File: src/rtl/alu_arbiter.sv
// Shares one combinational ALU among four users, one outstanding operation per user.
// Define ALU_ARB_RR_EN for round-robin arbitration; otherwise fixed priority (user 0 highest).
module alu_arbiter #(
    parameter int DATA_WIDTH = 32,
    parameter int NUM_USERS  = 4
) (
    input  logic                             clk,
    input  logic                             rst,
    input  logic [NUM_USERS-1:0]             req_valid,
    output logic [NUM_USERS-1:0]             req_ready,
    input  logic [NUM_USERS*DATA_WIDTH-1:0]  req_A,
    input  logic [NUM_USERS*DATA_WIDTH-1:0]  req_B,
    input  logic [NUM_USERS*3-1:0]           req_ALUop,
    output logic [DATA_WIDTH-1:0]            alu_A,
    output logic [DATA_WIDTH-1:0]            alu_B,
    output logic [2:0]                       alu_ALUop,
    input  logic [DATA_WIDTH-1:0]            alu_Result,
    input  logic                             alu_Overflow,
    input  logic                             alu_CarryOut,
    input  logic                             alu_Zero,
    output logic [NUM_USERS-1:0]             rsp_valid,
    input  logic [NUM_USERS-1:0]             rsp_ready,
    output logic [NUM_USERS*DATA_WIDTH-1:0]  rsp_Result,
    output logic [NUM_USERS*3-1:0]           rsp_flags
);
    localparam int ID_W = 2;

    typedef enum logic [1:0] {
        IDLE     = 2'd0,
        INFLIGHT = 2'd1,
        DONE     = 2'd2
    } user_state_e;

    user_state_e           state_q [NUM_USERS];
    user_state_e           state_d [NUM_USERS];

    logic                  op_vld_q;
    logic [DATA_WIDTH-1:0] op_a_q;
    logic [DATA_WIDTH-1:0] op_b_q;
    logic [2:0]            op_alu_op_q;
    logic [ID_W-1:0]       op_id_q;

    logic [DATA_WIDTH-1:0] rsp_result_q [NUM_USERS];
    logic [2:0]            rsp_flags_q  [NUM_USERS];

    logic [NUM_USERS-1:0]  eligible;
    logic                  grant_vld;
    logic [ID_W-1:0]       grant_id;
    logic                  handshake;

    always_comb begin
        for (int i = 0; i < NUM_USERS; i++) begin
            eligible[i] = req_valid[i] && (state_q[i] == IDLE);
        end
    end

`ifdef ALU_ARB_RR_EN
    logic [ID_W-1:0] rr_ptr_q;

    // Search starts one past the last winner and wraps through all four users.
    always_comb begin
        // NOTE: every comb output gets a default first so no path leaves it unassigned (no latch).
        grant_vld = 1'b0;
        grant_id  = '0;
        for (int k = 1; k <= NUM_USERS; k++) begin
            if (!grant_vld && eligible[rr_ptr_q + ID_W'(k)]) begin
                grant_vld = 1'b1;
                grant_id  = rr_ptr_q + ID_W'(k);
            end
        end
    end

    always_ff @(posedge clk) begin
        if (rst) begin
            rr_ptr_q <= ID_W'(NUM_USERS - 1);
        end else if (handshake) begin
            rr_ptr_q <= grant_id;
        end
    end
`else
    always_comb begin
        grant_vld = 1'b0;
        grant_id  = '0;
        for (int i = NUM_USERS - 1; i >= 0; i--) begin
            if (eligible[i]) begin
                grant_vld = 1'b1;
                grant_id  = ID_W'(i);
            end
        end
    end
`endif

    // Reset is synchronous, so it must also mask the combinational grant.
    assign handshake = grant_vld && !rst;

    always_comb begin
        req_ready = '0;
        if (handshake) begin
            req_ready[grant_id] = 1'b1;
        end
    end

    always_comb begin
        for (int i = 0; i < NUM_USERS; i++) begin
            state_d[i] = state_q[i];
            case (state_q[i])
                IDLE:     if (handshake && grant_id == ID_W'(i)) state_d[i] = INFLIGHT;
                INFLIGHT: if (op_vld_q && op_id_q == ID_W'(i))   state_d[i] = DONE;
                DONE:     if (rsp_ready[i])                      state_d[i] = IDLE;
                default:  state_d[i] = IDLE;
            endcase
        end
    end

    always_ff @(posedge clk) begin
        if (rst) begin
            // NOTE: non-blocking assignments for all state so every register samples pre-edge values.
            for (int i = 0; i < NUM_USERS; i++) begin
                state_q[i] <= IDLE;
            end
            op_vld_q <= 1'b0;
        end else begin
            for (int i = 0; i < NUM_USERS; i++) begin
                state_q[i] <= state_d[i];
            end
            op_vld_q <= handshake;
        end
    end

    // NOTE: the operand stage has no reset; op_vld gates it onto the ALU port, so stale contents are never seen.
    always_ff @(posedge clk) begin
        if (handshake) begin
            op_a_q      <= req_A[grant_id*DATA_WIDTH +: DATA_WIDTH];
            op_b_q      <= req_B[grant_id*DATA_WIDTH +: DATA_WIDTH];
            op_alu_op_q <= req_ALUop[grant_id*3 +: 3];
            op_id_q     <= grant_id;
        end
    end

    always_ff @(posedge clk) begin
        if (rst) begin
            for (int i = 0; i < NUM_USERS; i++) begin
                rsp_result_q[i] <= '0;
                rsp_flags_q[i]  <= '0;
            end
        end else if (op_vld_q) begin
            rsp_result_q[op_id_q] <= alu_Result;
            rsp_flags_q[op_id_q]  <= {alu_Overflow, alu_CarryOut, alu_Zero};
        end
    end

    assign alu_A     = op_vld_q ? op_a_q      : '0;
    assign alu_B     = op_vld_q ? op_b_q      : '0;
    assign alu_ALUop = op_vld_q ? op_alu_op_q : 3'b000;

    always_comb begin
        rsp_valid  = '0;
        rsp_Result = '0;
        rsp_flags  = '0;
        for (int i = 0; i < NUM_USERS; i++) begin
            rsp_valid[i]                            = (state_q[i] == DONE);
            rsp_Result[i*DATA_WIDTH +: DATA_WIDTH] = rsp_result_q[i];
            rsp_flags[i*3 +: 3]                     = rsp_flags_q[i];
        end
    end

endmodule

File: config.mk
export PLATFORM = asap7
export DESIGN_NAME = alu_arbiter
export DESIGN_NICKNAME = d
export VERILOG_FILES = /design/src/rtl/alu_arbiter.sv
export SDC_FILE = /design/constraint.sdc
export NUM_CORES = 1
export LEC_CHECK = 0
export ABC_AREA = 1
export BUFFER_PORTS_ARGS = -buffer_cell BUFx4_ASAP7_75t_R
export CELL_PAD_IN_SITES_DETAIL_PLACEMENT = 1
export CELL_PAD_IN_SITES_GLOBAL_PLACEMENT = 1
export CORE_MARGIN = 1.2
export CORE_UTILIZATION = 30
export CORNER = BC
export DETAILED_ROUTE_END_ITERATION = 6
export GPL_TIMING_DRIVEN = 0
export PLACE_DENSITY_LB_ADDON = 0.05
export SYNTH_ARGS = -nofsm -noshare
export SYNTH_HDL_FRONTEND = slang
export SYNTH_SLANG_ARGS = --single-unit
File: constraint.sdc
# times in ps, capacitances in fF
create_clock -name clk -period 210 [get_ports clk]
set_input_delay 21 -clock clk [delete_from_list [all_inputs] [get_ports clk]]
set_output_delay 21 -clock clk [all_outputs]
set_load 0.5 [all_outputs]
# [Word-level counts from Yosys, hierarchy flattened]
# Memory sizes are Yosys's and may differ from the RTL's.
# Index checks and enable logic that the tools add are counted.
[totals] reg_bits=70 mem_count=3 elab_cells=101 ramBits=148 output_inout_bits=215 input_bits=313
[mem_list] name="rsp_result_q" words=4 word_bits=32 read_ports=4 rd_clocked_by_memory_dff=0 write_ports=4 line="43" text="logic [DATA_WIDTH-1:0] rsp_result_q [NUM_USERS];"
[mem_list] name="rsp_flags_q" words=4 word_bits=3 read_ports=4 rd_clocked_by_memory_dff=0 write_ports=4 line="44" text="logic [2:0] rsp_flags_q [NUM_USERS];"
[mem_list] name="state_q" words=4 word_bits=2 read_ports=4 rd_clocked_by_memory_dff=0 write_ports=4 line="34" text="user_state_e state_q [NUM_USERS];"
[op_classes] n_lt_le_gt_ge=2 bitwise=4 reduce_logical=23 shift=3 multipliers=1 n_mux=46 n_eq_ne=14
[op_table] cell="$shiftx A128 B8 Y32" n=2
[op_table] cell="$mux W32" n=3
[op_table] cell="$mux W2" n=22
[op_table] cell="$reduce_or A32 Y1" n=1
[op_table] cell="$pmux W2 S3" n=4
[op_table] cell="$eq A2 B2 Y1 const B" n=8
[op_table] cell="$logic_and A1 B1 Y1" n=14
[op_table] cell="$mux W1" n=13
[op_table] cell="$eq A2 B1 Y1 const B" n=6
[op_table] cell="$logic_not A2 Y1" n=6
[op_table] cell="$shiftx A12 B5 Y3" n=1
[op_table] cell="$mux W3" n=2
[op_table] cell="$mul A2 B2 Y4 const B" n=1
[op_table] cell="$mux W4" n=1
[op_table] cell="$or A1 B1 Y1" n=4
[op_table] cell="$lt A2 B3 Y1 const B" n=1
[op_table] cell="$reduce_or A3 Y1" n=1
[op_table] cell="$demux W1 S2" n=1
[op_table] cell="$ge A2 B1 Y1 const B" n=1
[op_table] cell="$logic_not A1 Y1" n=1

# [Logic depth before layout (Yosys ltp)]
[depth] word_depth=11 depth_mapped=10 depth_no_buf=8

# [Least setup slack after synthesis]
# OpenSTA, ideal clock, no wires.
[synth_timing] path_kind="reg-to-reg" from="memory state_q[2][1] (netlist name)" to="register op_a_q[0]" stages_incl_launch_ff=11 n_path_buf=2 t_arrival_ps=181.4 period_less_slack_ps=196.8 setup_time_ps=15.4 required_time_ps=194.6 path_slack_ps=13.2 cell_sequence="DFFHQNx1 > NAND3x2 > INVx1 > NOR2x1 > NAND2x1 > AND2x4 > INVx4 > BUFx6f > BUFx6f > AOI21x1 > AOI21x1"
[synth_lines] item="from (decl)" line="34"
[synth_lines] item="to (signal assigned)" line="133" text="op_a_q <= req_A[grant_id*DATA_WIDTH +: DATA_WIDTH];"
[synth_lines] item="to (decl)" line="38" text="logic [DATA_WIDTH-1:0] op_a_q;"

# [Worst setup path in the final report]
[layout_timing] from="register op_vld_q" to="output alu_A[12]"
[layout_via] elab_chain_cells=1
[layout_lines] item="from (decl)" line="37" text="logic op_vld_q;"
[layout_lines] item="from (signal assigned)" line="126" text="op_vld_q <= handshake;"
[layout_lines] item="$mux W32" line="152" text="assign alu_A = op_vld_q ? op_a_q : '0;"
[layout_lines] item="to (decl)" line="14" text="output logic [DATA_WIDTH-1:0] alu_A,"
# No other way between the ends.

==> flow_metrics.py <==
metrics = {
    "layout": {
        "drive_gt1_share_pct": 57.3,
        "diodes": 0,
        "postLayoutCellArea_sq_um": 285,
        "postLayoutCoreUtil_pct": 51.0,
        "area_growth_pct": 67.1,
        "nets": 2872,
    },
    "flow_run": {
        "cap_violations": 0,
    },
    "yosys": {
        "synthTopCellsByCount": "INVx1 (291), DFFHQNx1 (218), AOI21x1 (202)",
        "synth-simple-area-share_pct": 21.6,
        "synth.area.top_cells": "DFFHQNx1 (37%), AOI21x1 (14%), NOR2x1 (7.7%)",
        "async_reset_ff_share_pct": 0,
        "yosysWarnings": 1,
        "synth_area_sq_um": 170,
        "ys.flop_type": "DFFHQNx1",
        "synth_comb_area_leader": "compound AO/OA/AOI/OAI gates",
        "synth.distinct_cells": 25,
        "synth-xor-area-share_pct": 0,
        "synth_fa_ha_area_share_pct": 0,
        "synth_top_area_share_pct": 37.3,
        "synth_nets": 1766,
        "avgSynthCellArea_sq_um": 0.117,
        "synth_seq_area_share_pct": 37.3,
        "synth_seq_cells": 218,
        "syn_inst": 1453,
        "synth_top_area_cell": "DFFHQNx1",
        "synthMostInstantiatedCell": "INVx1",
        "synth_compound_area_share_pct": 28.2,
    },
    "route": {
        "wl_m3_um": 3250,
        "viasPerCell": 6.35,
        "drcViolationCount": 0,
        "dr.pass1.iters": 4,
        "m2_length_um": 2480,
        "wl_per_cell_um": 2.56,
        "route.m4.wl_um": 800,
        "routed_wl_um": 7010,
        "drt_iter0_markers": 203,
        "vias": 17400,
        "antenna_left": 0,
    },
    "sta": {
        "setup_viol": 9,
        "final_hold_viol_count": 0,
        "worst_slew_pin_slew_ps": 60.7,
        "relSlewSlack_pct": 81.0,
        "fin_crit_ps": 211,
        "rsz0062_at_grt": "true",
        "min_period_over_period_pct": 101,
        "skew_ps": 5.98,
        "fin_ws_ps": -1.47,
        "slew_viol_final": 0,
        "fmax_ghz": 4.73,
        "final.setup.tns_ps": -6.48,
    },
    "floorplanning": {
        "die_h_um": 26.2,
        "placement_rows": 87,
        "die_x_um": 26.2,
        "die_area_sq_um": 688,
        "ios": 528,
        "fp.coreArea_sq_um": 558,
        "initial_core_util_pct": 30.5,
    },
    "setup_path": {
        "path_max_fanout": 10,
        "end_kind": "output pin",
        "start_kind": "flip-flop",
        "worstPathArrival_ps": 190,
        "criticalPathCategory": "reg -> out",
        "r2r_setup_slack_ps": 4,
        "reg2reg_depth": 9,
        "cp_data_required_time_ps": 189,
        "r2r-end": "op_b_q[4]",
        "rr_startpoint": "state_q[0][0]",
    },
    "grt": {
        "grt_max_degree": 25,
        "grt_pass1_wl_um": 9900,
        "grt_pass1_vias": 16900,
        "grt-ovfl-total": 0,
        "grtUsageTotal_pct": 11.5,
    },
    "power": {
        "seqPwrFrac_pct": 36.0,
        "total_power_uw": 5300,
        "clkPwrFrac_pct": 27.5,
        "p_comb_share_pct": 36.5,
        "leakage_uw": 0.187,
        "cellPowerDensity_nw_per_um2": 18600,
        "p_int_uw": 3650,
        "peakVddDrop_mv": 6.92,
        "netSwitchingPower_uw": 1640,
        "switching_share_pct": 31.0,
    },
    "clocking": {
        "root_buffer": "BUFx8",
        "cts.sinks": 218,
        "clk_path_buf_depth": 3,
        "cts.htree.levels": 1,
        "cts_tree": "done",
        "clk_latency_ps": 66,
        "clk_pin_slew_worst_paths_ps": 15,
        "numCtsBuffers": 15,
    },
    "min_path": {
        "holdCritStartpoint": "req_valid[2]",
        "hold_end": "op_id_q[1]",
        "holdPathStages": 5,
        "hp-class": "in -> reg",
    },
    "place": {
        "placedInstanceArea_sq_um": 229,
        "gp_congestion": 0.573,
        "hpwl_um": 5150,
        "portBuffers": 526,
        "place_ws_ps": -25.4,
    },
    "run_status": {
        "status": "finished with violations",
        "violations": "negative setup slack",
    },
}
[critical path: stages, from the launching register on]
cell,delay [ps]
DFFHQNx1,39
BUFx6f,17
BUFx3,23
NOR2x1,16
BUFx4,21
[sequential cells by signal, summed over array words and instances, names as in the netlist]
name / cells
op_a_q: 32
op_alu_op_q: 3
op_b_q: 32
op_id_q: 2
op_vld_q: 1
rsp_flags_q: 12
rsp_result_q: 128
state_q: 8
[metal layers]
metal	global-route usage [%]	vias to the layer above	share of wire [%]
M7	0	-	0
M2	22.7	9211	35
M6	0	2	0
M1	-	6859	-
M5	5.20	4	6.8
M4	6.05	336	11
M3	22.7	1005	46
[logic make-up after synthesis]
group                  count (synthesis)
DFF                                  218
buffers and inverters                402
and+or+nand+nor                      412
AOI/OAI and AO/OA                    421
[stage by stage]
step	hold slack, ps	cells
finish	1.65	2742
global route	-0.216	2742
CTS	-15.4	2636
detailed placement	41.3	2153
global placement	41.0	2153
floorplan	26.2	1453
[power by group through the flow]
stage	clock network [uW]	registers (uW)	logic (uW)
6_report	1460	1910	1930
5_1_grt	1520	1910	2020
4_1_cts	1480	1900	1800
3_5_place_dp	0	1950	1560
3_3_place_gp	0	1940	1560
2_1_floorplan	0	1940	994
[worst max path at each step]
stage          slack, ps  cells past startpoint          start            to
2_1_floorplan         13                     10  state_q[2][1]     op_a_q[0]
3_3_place_gp         -26                      8  state_q[0][1]    op_a_q[11]
3_5_place_dp         -25                      8  state_q[0][1]    op_a_q[24]
4_1_cts               -3                      4  state_q[1][0]  req_ready[2]
5_1_grt               -7                      5       op_vld_q      alu_B[4]
6_report              -1                      4       op_vld_q     alu_A[12]
[area by class of cell]
class,count,area (sq um)
inverter,292,12.9
multi-input combinational,833,86.3
clock inverter,6,1.15
sequential,218,63.6
fill,4144,274
buffer,110,12.9
timing repair buffer,1089,97.0
tap,174,5.07
clock buffer,20,5.67
[placed cells by master, fill, tap and decap left out, types with 17 or more instances in the layout]
master / count
AO21x1: 40
BUFx3: 30
BUFx4f: 24
AOI21x1: 202
NOR2x2: 23
OR2x2: 67
BUFx6f: 47
BUFx4: 495
DFFHQNx1: 216
AND3x1: 42
BUFx2: 588
NOR2x1: 126
AO32x1: 105
BUFx12f: 17
INVx1: 290
AND2x2: 144
OAI21x1: 69
[repair_timing]
action,CTS,global route
endpoints found under the hold margin,214,75
cloned,3,3
gates resized for setup,69,135
hold buffers,441,96
setup buffers,13,7
endpoints found under the setup margin,138,149
pin swaps,7,12
No activity file was read; power rests on OpenSTA's default activity.
